**src/rtl/uart_tx_arbiter.sv**
```systemverilog
// uart_tx_arbiter: round-robin sharing of one uart_tx among NUM_REQ requesters.
// Define UART_ARB_TIMEOUT_EN to enable the tx_busy-rise watchdog (timeout_err).
module uart_tx_arbiter #(
  parameter int NUM_REQ     = 4,
  parameter int TIMEOUT_CYC = 16
) (
  input  logic                 clk,
  input  logic                 rst,
  input  logic [NUM_REQ-1:0]   req,
  input  logic [NUM_REQ*8-1:0] req_data,
  output logic [NUM_REQ-1:0]   ack,
  output logic                 start_trigger,
  output logic [7:0]           tx_data,
  input  logic                 tx_busy,
  output logic                 arb_busy,
  output logic                 timeout_err
);
  localparam int IW = $clog2(NUM_REQ);

  typedef enum logic [1:0] {
    IDLE,
    ISSUE,
    WAIT_BUSY,
    WAIT_DONE
  } state_e;

  state_e             state_q, state_d;
  logic [IW-1:0]      rr_q, rr_d;
  logic [NUM_REQ-1:0] ack_q, ack_d;
  logic               start_q, start_d;
  logic [7:0]         data_q, data_d;
  logic               busy_q, busy_d;
  logic [IW-1:0]      gnt;
  logic               found;
  logic               expired;

  function automatic logic [IW-1:0] wrap(input int v);
    return IW'(v % NUM_REQ);
  endfunction

  // Walk offsets from the far end so the closest requester to rr_q wins.
  always_comb begin
    gnt   = '0;
    found = 1'b0;
    for (int i = NUM_REQ - 1; i >= 0; i--) begin
      if (req[wrap(int'(rr_q) + i)]) begin
        gnt   = wrap(int'(rr_q) + i);
        found = 1'b1;
      end
    end
  end

  always_comb begin
    state_d = state_q;
    rr_d    = rr_q;
    ack_d   = '0;
    start_d = 1'b0;
    data_d  = data_q;
    unique case (state_q)
      IDLE: begin
        if (found && !tx_busy) begin
          data_d  = req_data[8*gnt +: 8];
          ack_d   = NUM_REQ'(1) << gnt;
          start_d = 1'b1;
          rr_d    = wrap(int'(gnt) + 1);
          state_d = ISSUE;
        end
      end
      ISSUE: state_d = WAIT_BUSY;
      WAIT_BUSY: begin
        if (tx_busy) begin
          state_d = WAIT_DONE;
        end else if (expired) begin
          state_d = IDLE;
        end
      end
      WAIT_DONE: begin
        if (!tx_busy) begin
          state_d = IDLE;
        end
      end
      default: state_d = IDLE;
    endcase
    busy_d = (state_d != IDLE);
  end

  always_ff @(posedge clk or posedge rst) begin
    if (rst) begin
      state_q <= IDLE;
      rr_q    <= '0;
      ack_q   <= '0;
      start_q <= 1'b0;
      data_q  <= 8'h00;
      busy_q  <= 1'b0;
    end else begin
      state_q <= state_d;
      rr_q    <= rr_d;
      ack_q   <= ack_d;
      start_q <= start_d;
      data_q  <= data_d;
      busy_q  <= busy_d;
    end
  end

`ifdef UART_ARB_TIMEOUT_EN
  localparam int CW = $clog2(TIMEOUT_CYC + 1);

  logic [CW-1:0] cnt_q, cnt_d;
  logic          to_q, to_d;

  // Fires on the TIMEOUT_CYC-th WAIT_BUSY cycle still seeing tx_busy low.
  assign expired = (cnt_q == CW'(TIMEOUT_CYC - 1));

  always_comb begin
    cnt_d = cnt_q;
    to_d  = 1'b0;
    if (state_q == ISSUE) begin
      cnt_d = '0;
    end else if (state_q == WAIT_BUSY && !tx_busy) begin
      cnt_d = cnt_q + CW'(1);
      to_d  = expired;
    end
  end

  always_ff @(posedge clk or posedge rst) begin
    if (rst) begin
      cnt_q <= '0;
      to_q  <= 1'b0;
    end else begin
      cnt_q <= cnt_d;
      to_q  <= to_d;
    end
  end

  assign timeout_err = to_q;
`else
  assign expired     = 1'b0;
  assign timeout_err = 1'b0;
`endif

  assign ack           = ack_q;
  assign start_trigger = start_q;
  assign tx_data       = data_q;
  assign arb_busy      = busy_q;
endmodule
```
**config.mk**
```make
export PLATFORM = asap7
export DESIGN_NAME = uart_tx_arbiter
export DESIGN_NICKNAME = d
export VERILOG_FILES = /design/src/rtl/uart_tx_arbiter.sv
export SDC_FILE = /design/constraint.sdc
export NUM_CORES = 1
export LEC_CHECK = 0
export BUFFER_PORTS_ARGS = -buffer_cell BUFx2_ASAP7_75t_R
export CAP_MARGIN = 15
export CORE_MARGIN = 1
export CORE_UTILIZATION = 36
export CORNER = TC
export DETAILED_ROUTE_END_ITERATION = 8
export GPL_TIMING_DRIVEN = 1
export MAX_ROUTING_LAYER = M5
export PLACE_DENSITY_LB_ADDON = 0.25
export SETUP_SLACK_MARGIN = 30.0
export SLEW_MARGIN = 0
export SYNTH_ARGS = -nofsm -noshare
export SYNTH_HDL_FRONTEND = slang
export SYNTH_SLANG_ARGS = --single-unit
```
**constraint.sdc**
```tcl
# times in ps, capacitances in fF
create_clock -name clk -period 255 [get_ports clk]
set_input_delay 51 -clock clk [delete_from_list [all_inputs] [get_ports clk]]
set_output_delay 51 -clock clk [all_outputs]
set_load 1 [all_outputs]
```
== After elaboration in Yosys (flattened, before gate mapping) ==
Index checks and enable logic that the tools add are counted.
Word-level totals
  flip-flop bits (word level): 18
  input port bits: 39
  logic and storage cells: 48
Operators by class
  add/sub/neg operators: 4
  magnitude comparators: 4
  equality and inequality tests: 3
  shifts and indexed selects: 2
  multiplexer cells: 24
  reduce and logical (&&, ||, !) cells: 5
Operator list (count)
  $shiftx A32 B6 Y8: 1
  $mux W2: 7
  $lt A2 B3 Y1 const B: 4
  $mux W1: 10
  $bmux W1 S2: 4
  $mux W4: 2
  $pmux W2 S4: 1
  $add A2 B1 Y2 const B: 2
  $add A2 B2 Y2 const B: 2
  $eq A2 B2 Y1 const B: 2
  $shl A1 B2 Y4 const A: 1
  $eq A2 B1 Y1 const B: 1
  $logic_not A2 Y1: 1
  $reduce_and A2 Y1: 1
  $reduce_bool A2 Y1: 1
  $logic_and A1 B1 Y1: 1
  $logic_not A1 Y1: 1

== Depth between registers and ports, before layout ==
Gate-level depths: netlist of the first run.
  word-level depth: 11
  gate-level depth with buffers: 7

== Least setup slack after synthesis of the first run ==
No wires, ideal clock.
  kind: register to register
  from: register rr_q[1]
  to: register data_q[0], in the netlist tx_data[0]
  data arrival time: 254.1 ps
  data required time: 235.8 ps
  slack: -18.2 ps
  stages on the path, launching flop included: 7
  clock period less this slack: 273.2 ps
  path through: DFFASRHQNx1 > AND2x2 > OAI21x1 > OA211x2 > BUFx2 > NOR2x1 > OA31x2
Between the ends
  cells in the longest elaborated chain, start to end: 9
Ends and longest elaborated chain
  start, declared: RTL line 28  | logic [IW-1:0] rr_q, rr_d;
  start signal, assigned: RTL line 97  | rr_q <= rr_d;
  branches (longest 9 deep; another with $add A2 B2 Y2)
  end signal, assigned: RTL line 100  | data_q <= data_d;
  end, declared: RTL line 31  | logic [7:0] data_q, data_d;
Several ways; the timed one is not identified. The select of a mux whose other input is x is not followed.
A chain may end at the register's enable or synchronous reset.

== Worst setup path in the final report of the first run ==
  from: register rr_q[1]
  to: register rr_q[1]
Between the ends
  cells in the longest elaborated chain, start to end: 9
Ends and longest elaborated chain
  branches (longest 9 deep; another with $add A2 B2 Y2)
Several ways; the timed one is not identified. The select of a mux whose other input is x is not followed.

==> metrics, run 1 <==
status finished with violations; violated checks negative setup slack; Finish-stage setup viols 10; post-DP HPWL 425.3 µm; first-pass GRT wire length 815 µm; vias in the first global route 1897; Worst Tran Pin Value 151.4 ps; Worst slew margin 52.70%; CP max FO 10; FMAX 3786 MHz; HP Class in -> async; IO buf count 52; Core ar. roughly 63 µm²; grt peak-use layer M2; Cells after Synth 177; placed cells 325; # hold bufs at CTS 0; CTS tree done; CTS Buf Count 3; CTS max path bufs 2; M2 GRT Util around 14%; area growth from synthesis to layout 39.89%; Setup crit start rr_q[1]; drt total wl between 500 and 600 µm; worst setup path class reg -> reg; CP endpoint rr_q[1]; DRC viols 0; 1st-pass router iterations 4; CP required 286 ps; commonest non-fill, non-tap cell in the layout BUFx2; Hold Violations, Final 0; non-filler cells, final 333; Vert. Die Dim 10.17 µm; R2R cell count 7; pin count of the biggest net entering global routing 19; r2r startpoint rr_q[1]; Rows 29; Clk Latency, worst-skew pair 44 ps; CP top delay family compound AO/OA/AOI/OAI gates; final instance area 33.59 µm²; Antenna Cells 0; Mapped Area 24.01 µm²; share of layout cells above drive strength 1 59.64%; arrival time at the worst endpoint ~290 ps; critical path depth 7; CP peak stage delay about 64 ps; leakage 24.83 nW; Yosys reg bits 18; commonest cells after routing, fill and taps aside 55 x BUFx2, 29 x INVx1, 29 x BUFx3; Initial Util 37.86%; Placer Congestion 0.5594; clock period minus worst slack approximately 260 ps; register area share after synthesis approximately 28%; Warnings, synthesis 1; CP Cell Sequence BUFx6f > AND2x4 > OAI21x1 > OA211x2 > BUFx3 > XOR2x2 > OA21x2; drt wl/cell 1.577 µm; via count 1924; CP endpoint kind flip-flop; Startpoint Class flip-flop; clk_skew around 2.5 ps; M3 Usage GRT between 10% and 20%; die area 103.4 µm²; H-tree depth 1; fillers 336; max_cap viols 0; Final period util 103.6%; Placed Area 32.56 µm²; final worst setup slack -9.140 ps; Avg Cell Area, Syn 0.1357 µm²; GRT Overall Usage 8.169%; Die X ~10 µm; total power 0.5496 mW; Max rail drop VDD between 3 and 4 mV; Synth cell types 26; I/O pin cnt 54; Initial DRC Count 50; TritonCTS Sinks 18; Critical Path Slowest Stage Cell DFFASRHQNx1; Slew Viols, Final 0; NumNets Final 316; global route total overflow 0; routed vias/inst 5.778; Reg clk slew, reported paths ~28 ps; Crit path buffers/inverters 2; GRT M4 Usage under 10%; Power Dens Cells 16360 nW/µm²; FF-to-FF setup slack -9 ps; RSZ-0062 raised after global routing yes; reg-to-reg critical path endpoint rr_q[1]; Root Driver BUFx2; Final ANT Viol Nets 0
==> what timing repair did <==
item / CTS / global route
endpoints found under the setup margin: 14 / 15
gates resized for setup: 6 / 4
setup buffers: 2 / 2
gates cloned: 1 / 0
pin swaps: 0 / 1
==> area by class of cell <==
class	count	area, µm²	area share [%]
multi-input combinational	116	15.29	45.53
timing repair buffer	88	7.348	21.88
sequential	18	6.823	20.31
tap	58	1.691	5.035
inverter	31	1.385	4.123
tie	19	0.8311	2.474
clock buffer	3	0.2187	0.6510
==> metrics by stage <==
step | utilization, % | setup WS, ps | hold slack (ps) | TNS (ps)
finish | 52.97 | -9.140 | 37.73 | -63.54
global placement | 51.33 | -14.57 | 67.61 | -128.5
detailed placement | 51.33 | -15.38 | 69.07 | -139.9
global route | 52.97 | -18.18 | 40.05 | -151.0
floorplan | - | -11.04 | 59.69 | -96.06
CTS | 52.37 | -9.900 | 38.83 | -71.01
==> kinds of logic after synthesis <==
family,count (synthesis),synth area share (%)
xor+xnor,1,0.6679
compound gates,57,39.16
buf+inv,41,8.865
other cells,2,0.3643
flops,18,28.42
simple gates,58,22.53
==> sequential cells by signal, summed over array words and instances (netlist names) <==
register / cells
ack: 4
arb_busy: 1
rr_q: 2
start_trigger: 1
state_q: 2
tx_data: 8
==> worst reg2reg max path: stages, from the launching register on <==
cell         delay [ps]
DFFASRHQNx1          64
BUFx6f               25
AND2x4               24
OAI21x1              11
OA211x2              50
BUFx3                25
XOR2x2               31
OA21x2               20
==> Yosys cell counts (all sizes together) <==
cell / number / area, µm²
INV: 31 / 1.371
OA31: 24 / 5.249
AND2: 22 / 1.925
DFFASRHQN: 18 / 6.823
OA211: 17 / 1.983
NOR2: 12 / 1.050
BUF: 10 / 0.7582
NAND2: 9 / 0.7873
AO221: 8 / 1.166
AND3: 5 / 0.4374
AOI21: 3 / 0.3499
OR3: 3 / 0.2624
OR4: 3 / 0.3062
OAI21: 2 / 0.2333
AND4: 1 / 0.1021
AO21: 1 / 0.08748
AO31: 1 / 0.2333
NAND3: 1 / 0.2916
NOR3: 1 / 0.1604
OA21: 1 / 0.1021
OR2: 1 / 0.08748
TIEHI: 1 / 0.04374
TIELO: 1 / 0.04374
XOR2: 1 / 0.1604
==> per-layer routing <==
metal  part of all wire (%)  routed length (µm)
M2                       39                 206
M3                       45                 238
M4                      9.0                  47
M5                      6.1                  32
M6                        0                   0
M7                        0                   0
==> worst min path at each step <==
| stage | to | slack (ps) | cells past startpoint | from |
|---|---|---|---|---|
| floorplan | state_q[0] | 60 | 1 | state_q[1] |
| global placement | state_q[1] | 68 | 2 | state_q[0] |
| detailed placement | state_q[1] | 69 | 2 | state_q[0] |
| CTS | tx_data[5] | 39 | 2 | rst |
| global route | ack[1] | 40 | 2 | rst |
| finish | ack[1] | 38 | 2 | rst |
==> report_power, final <==
group	switching (mW)	total, mW	leakage (nW)	internal, mW
registers	0.0228	0.144	3.18	0.121
logic	0.157	0.369	21.4	0.212
clock network	0.0239	0.0362	0.205	0.0123
total	0.204	0.550	24.8	0.345
Note: power is estimated with default switching activity, not from simulation.
==> run 2: changes to the inputs <==
--- a/config.mk
+++ b/config.mk
@@ -13,7 +13,6 @@
 export DETAILED_ROUTE_END_ITERATION = 8
 export GPL_TIMING_DRIVEN = 1
 export MAX_ROUTING_LAYER = M5
-export PLACE_DENSITY_LB_ADDON = 0.25
 export SETUP_SLACK_MARGIN = 30.0
 export SLEW_MARGIN = 0
 export SYNTH_ARGS = -nofsm -noshare
==> run 2 against run 1 <==
  * The flow still finishes with violations (negative setup slack)
  * Register-to-register slack better by 3 ps
  * Hold slack got worse by 5.5 ps
  * Non-clock buffer count is the same
  * Utilization is 0.83 points higher
  * Clock power grew 41%
  * Critical path depth unchanged
  * Count of clock-buffer cells in the layout rose by 1
  * Combinational power is 2% higher
  * Flip-flop and latch count unchanged
  * Power up 3.5%
  * Clock skew up 1.6 ps
==> metrics, run 2 (synthesis results as in run 1) <==
CP max FO 7 (was 10); r2r startpoint rr_q[1] (unchanged); violated checks negative setup slack (unchanged); Final ANT Viol Nets 0 (unchanged); pin count of the biggest net entering global routing 19 (unchanged); commonest cells after routing, fill and taps aside 55 x BUFx2, 29 x INVx1, 27 x BUFx3 (was 55 x BUFx2, 29 x INVx1, 29 x BUFx3); setup TNS -53.03 ps (was -63.54 ps); CP required 288 ps (was 286 ps); global route total overflow 0 (unchanged); GRT Overall Usage 8.679% (was 8.169%); Int Pwr 0.3606 mW (was 0.3455 mW); HP Start tx_busy; CTS tree done (unchanged); post-DP HPWL 436.5 µm (was 425.3 µm); CTS max path bufs 2 (unchanged); FF-to-FF setup slack -6 ps (was -9 ps); final worst setup slack -6.341 ps (was -9.140 ps); sequential share of power 24.8% (was 26.2%); Reg clk slew, reported paths 32 ps (was 28 ps); max reg flops 8 (unchanged); RSZ-0062 raised after global routing yes (unchanged); Hold Violations, Final 0 (unchanged); share of layout cells above drive strength 1 59.42% (was 59.64%); Finish-stage setup viols 12 (was 10); part of the power in the clock network 9.0% (was 6.6%); Clk Latency, worst-skew pair 46 ps (was 44 ps); max_cap viols 0 (unchanged); R2R cell count 7 (unchanged); CTS Buf Count 3 (unchanged); TritonCTS Sinks 18 (unchanged); CP peak stage delay 63 ps (was 64 ps); clock period minus worst slack 261.3 ps (was 264.1 ps); Worst slew margin 52.35% (was 52.70%); leakage 25.61 nW (was 24.83 nW); Placer Congestion 0.5489 (was 0.5594); Rows 29 (unchanged); FMAX 3826 MHz (was 3786 MHz); HP Class in -> reg (was in -> async); I/O pin cnt 54 (unchanged); Initial Util 37.86% (unchanged); Vert. Die Dim 10.17 µm (unchanged); clk_skew 4.053 ps (was 2.460 ps); Critical Path Slowest Stage Cell DFFASRHQNx1 (unchanged); arrival time at the worst endpoint 294 ps (was 295 ps); via count 1961 (was 1924); total power 0.5691 mW (was 0.5496 mW); Final period util 102.5% (was 103.6%); drt total wl 537 µm (was 525 µm); vias in the first global route 1934 (was 1897); routed vias/inst 5.871 (was 5.778); Root Driver BUFx2 (unchanged); DRC viols 0 (unchanged); H-tree depth 1 (unchanged); drt wl/cell 1.608 µm (was 1.577 µm); Worst Tran Pin Value 152.5 ps (was 151.4 ps); Power Dens Cells 16680 nW/µm² (was 16360 nW/µm²); Startpoint Class flip-flop (unchanged); hold path cells 3; 1st-pass router iterations 4 (unchanged); CP endpoint kind flip-flop (unchanged); reg-to-reg critical path endpoint rr_q[1] (unchanged); Core ar. 63.42 µm² (unchanged); # hold bufs at CTS 0 (unchanged); switch share 36.63% (was 37.14%); status finished with violations (unchanged); commonest non-fill, non-tap cell in the layout BUFx2 (unchanged); CP Cell Sequence BUFx6f > AND2x4 > OAI21x1 > OA211x2 > BUFx6f > XOR2x2 > OA21x2 (was BUFx6f > AND2x4 > OAI21x1 > OA211x2 > BUFx3 > XOR2x2 > OA21x2); hold endpoint state_q[0]; Die X 10.17 µm (unchanged); IO buf count 52 (unchanged); die area 103.4 µm² (unchanged); Comb pwr share 66.2% (was 67.2%); Initial DRC Count 56 (was 50); CP most frequent cell BUFx6f; Net Sw Power 0.2085 mW (was 0.2041 mW); area growth from synthesis to layout 42.08% (was 39.89%); fillers 352 (was 336); first-pass GRT wire length 868 µm (was 815 µm); worst setup path class reg -> reg (unchanged); Antenna Cells 0 (unchanged); Slew Viols, Final 0 (unchanged); Max rail drop VDD 3.490 mV (was 3.506 mV); NumNets Final 316 (unchanged)
## run 2: changes by cell type in the layout (fill, tap and decap cells not counted), sizes merged
cell / before / now
BUF: 91 / 92
## run 2: layer usage
layer / wire [µm] / vias to the layer above / GRT usage [%]
M1: - / 797 / -
M2: 218 / 1023 / 15.74
M3: 242 / 111 / 12.72
M4: 46 / 30 / 1.612
M5: 30 / 0 / 2.477
M6: 0 / 0 / -
M7: 0 / - / -
## run 2: how the worst max path moves through the flow
| stage | from | to | slack [ps] |
|---|---|---|---|
| floorplan | rr_q[1] | tx_data[0] | -11 |
| global placement | req[1] | tx_data[0] | -16 |
| detailed placement | req[1] | tx_data[0] | -17 |
| CTS | rr_q[1] | rr_q[1] | -7 |
| global route | rr_q[1] | tx_data[6] | -15 |
| finish | rr_q[1] | rr_q[1] | -6 |
## run 2: worst max-delay path, delay by kind of cell, from the launching register on
family / cells / cell delay [ps]
buffers and inverters: 2 / 47
and+or+nand+nor: 1 / 22
DFF: 1 / 63
xor gates and xnor gates: 1 / 31
AOI/OAI and AO/OA: 3 / 82
## run 2: power by group through the flow
stage	Clock [mW]	Sequential [mW]	Combinational, mW
floorplan	0	0.146	0.254
global placement	0	0.143	0.354
detailed placement	0	0.144	0.355
CTS	0.0525	0.142	0.369
global route	0.0549	0.144	0.394
finish	0.0512	0.141	0.376
## run 2: stage by stage
stage | hold WS (ps) | instance area, µm² | utilization [%] | instances | worst slack [ps]
floorplan | 59.69 | 24.99 | - | 194 | -11.04
global placement | 68.79 | 32.67 | 51.52 | 327 | -15.73
detailed placement | 70.62 | 32.67 | 51.52 | 327 | -17.10
CTS | 32.87 | 33.64 | 53.03 | 334 | -6.814
global route | 32.03 | 34.12 | 53.79 | 334 | -14.54
finish | 32.19 | 34.12 | 53.79 | 334 | -6.341
## run 2: area by class of cell
class	count	area (µm²)	area share [%]
tap	58	1.691	4.957
tie	19	0.8311	2.436
clock buffer	4	0.3937	1.154
timing repair buffer	88	7.407	21.71
inverter	31	1.385	4.060
multi-input combinational	116	15.59	45.68
sequential	18	6.823	20.00
## run 2: timing repair
item | 4_1_cts | 5_1_grt
cloned | 1 | 0
setup buffers | 2 | 0
pin swaps | 7 | 6
gates resized for setup | 8 | 9
endpoints found under the setup margin | 14 | 15
==> run 3: changes to the inputs <==
--- a/config.mk
+++ b/config.mk
@@ -7,6 +7,7 @@
 export LEC_CHECK = 0
 export BUFFER_PORTS_ARGS = -buffer_cell BUFx2_ASAP7_75t_R
 export CAP_MARGIN = 15
+export CORE_ASPECT_RATIO = 1.25
 export CORE_MARGIN = 1
 export CORE_UTILIZATION = 36
 export CORNER = TC
==> run 3 against run 2 <==
  * Count of clock-buffer cells in the layout is 1 lower
  * Flip-flop and latch count stayed put
  * Wire length is 7.6% lower
  * Global-route usage is 0.74 points lower
  * Sequential power hardly changed
  * Largest power group unchanged
  * The flow still finishes with violations (negative setup slack)
  * Maximum frequency is 0.16% lower
  * Largest cell class unchanged
  * Die area is 0.18% higher
  * Sequential share of layout area is 0.53 points higher
  * Power is 5.4% lower
  * Cell area is 2.6% lower
  * Setup slack worse by 0.42 ps
  * Register-to-register slack hardly changed
==> metrics, run 3 (synthesis results as in run 1) <==
CTS tree done (unchanged); arrival time at the worst endpoint 301 ps (was 294 ps); global route total overflow 0 (unchanged); r2r startpoint rr_q[1] (unchanged); Final ANT Viol Nets 0 (unchanged); Core ar. 64.47 µm² (was 63.42 µm²); Root Driver BUFx2 (unchanged); violated checks negative setup slack (unchanged); HP Class in -> reg (unchanged); Vert. Die Dim 11.13 µm (was 10.17 µm); total power 0.5382 mW (was 0.5691 mW); Finish-stage setup viols 10 (was 12); Die X 9.304 µm (was 10.17 µm); R2R cell count 6 (was 7); CP endpoint kind flip-flop (unchanged); via count 1892 (was 1961); hold endpoint state_q[0] (unchanged); Placer Congestion 0.5241 (was 0.5489); Rows 33 (was 29); worst setup path class reg -> reg (unchanged); Setup crit start rr_q[1] (unchanged); # hold bufs at CTS 0 (unchanged); H-tree depth 1 (unchanged); drt wl/cell 1.472 µm (was 1.608 µm); RSZ-0062 raised after global routing yes (unchanged); pre-CTS WS -19.34 ps (was -17.10 ps); FF-to-FF setup slack -7 ps (was -6 ps); first-pass GRT wire length 829 µm (was 868 µm); GRT Overall Usage 7.938% (was 8.679%); M3 wire len 237 µm (was 242 µm); post-DP HPWL 422.9 µm (was 436.5 µm); drt total wl 496 µm (was 537 µm); Hold Violations, Final 0 (unchanged); final instance area 33.24 µm² (was 34.12 µm²); pin count of the biggest net entering global routing 19 (unchanged); I/O pin cnt 54 (unchanged); Clk Latency, worst-skew pair 44 ps (was 46 ps); CTS Buf Count 3 (unchanged); M4 Wirelength 25 µm (was 46 µm); max reg flops 8 (unchanged); Slew Viols, Final 0 (unchanged); DRC viols 0 (unchanged); TritonCTS Sinks 18 (unchanged); FMAX 3820 MHz (was 3826 MHz); max_cap viols 0 (unchanged); M2 WL 206 µm (was 218 µm); clk_skew 4.443 ps (was 4.053 ps); Initial Util 37.25% (was 37.86%); die area 103.6 µm² (was 103.4 µm²); reg-to-reg critical path endpoint tx_data[1] (was rr_q[1]); Startpoint Class flip-flop (unchanged); Worst slew margin 51.75% (was 52.35%); Placed Area 32.79 µm² (was 32.67 µm²); final worst setup slack -6.761 ps (was -6.341 ps); leakage 24.02 nW (was 25.61 nW); Max rail drop VDD 3.684 mV (was 3.490 mV); Final Hold Slack 34.05 ps (was 32.19 ps); commonest cells after routing, fill and taps aside 55 x BUFx2, 29 x INVx1, 27 x BUFx3 (unchanged); Power Dens Cells 16190 nW/µm² (was 16680 nW/µm²); Final period util 102.7% (was 102.5%); share of layout cells above drive strength 1 58.67% (was 59.42%); NumNets Final 312 (was 316); CP max FO 9 (was 7); status finished with violations (unchanged); CP required 294 ps (was 288 ps); Worst Tran Pin Value 154.4 ps (was 152.5 ps); vias in the first global route 1917 (was 1934); HP Start tx_busy (unchanged); routed vias/inst 5.614 (was 5.871); max layer used M5 (unchanged); hold path cells 3 (unchanged); 1st-pass router iterations 3 (was 4); area growth from synthesis to layout 38.44% (was 42.08%); commonest non-fill, non-tap cell in the layout BUFx2 (unchanged); clock period minus worst slack 261.8 ps (was 261.3 ps); CTS max path bufs 2 (unchanged); Antenna Cells 0 (unchanged); IO buf count 52 (unchanged); Initial DRC Count 42 (was 56); Reg clk slew, reported paths 30 ps (was 32 ps); final core occ 51.56% (was 53.79%)
-- run 3: cell count changes in the layout (fill, tap and decap cells not counted), sizes merged --
cell  previous run  this run
BUF             92        87
-- run 3: metrics by stage --
stage	TNS, ps	std cells
floorplan	-96.06	194
global route	-121.1	337
finish	-52.36	337
CTS	-49.14	336
detailed placement	-138.7	333
global placement	-120.7	333
-- run 3: power by group --
group | internal, mW | switching [mW]
Sequential | 0.121 | 0.0207
Combinational | 0.205 | 0.155
Clock | 0.0123 | 0.0237
Total | 0.339 | 0.200
-- run 3: final cells by class --
class	instances	area [µm²]
Fill cell	383	31.23
Multi-Input combinational cell	116	15.18
Timing Repair Buffer	84	6.882
Sequential cell	18	6.823
Tap cell	66	1.925
Inverter	31	1.385
Tie cell	19	0.8311
Clock buffer	3	0.2187
-- run 3: worst max path at each step --
stage / end
6_report: tx_data[1]
3_5_place_dp: tx_data[1]
3_3_place_gp: tx_data[1]
2_1_floorplan: tx_data[0]
4_1_cts: tx_data[2]
5_1_grt: tx_data[2]
-- run 3: what timing repair did --
item,4_1_cts,5_1_grt
pin swaps,1,1
endpoints found under the setup margin,14,14
gates resized for setup,3,2
setup buffers,0,1
hold endpoints to repair,0,0
-- run 3: routing by layer --
layer	global-route usage, %	vias up
M4	0.9044	24
M6	-	0
M5	2.373	0
M3	12.36	85
M2	13.92	994
M7	-	-
M1	-	789
-- run 3: critical path, cell delays in order, from the launching register on --
cell and delay [ps]:
DFFASRHQNx1 64, BUFx6f 26, AND3x1 21, OR3x1 30
OR4x2 57, OA31x2 28, OA31x2 26
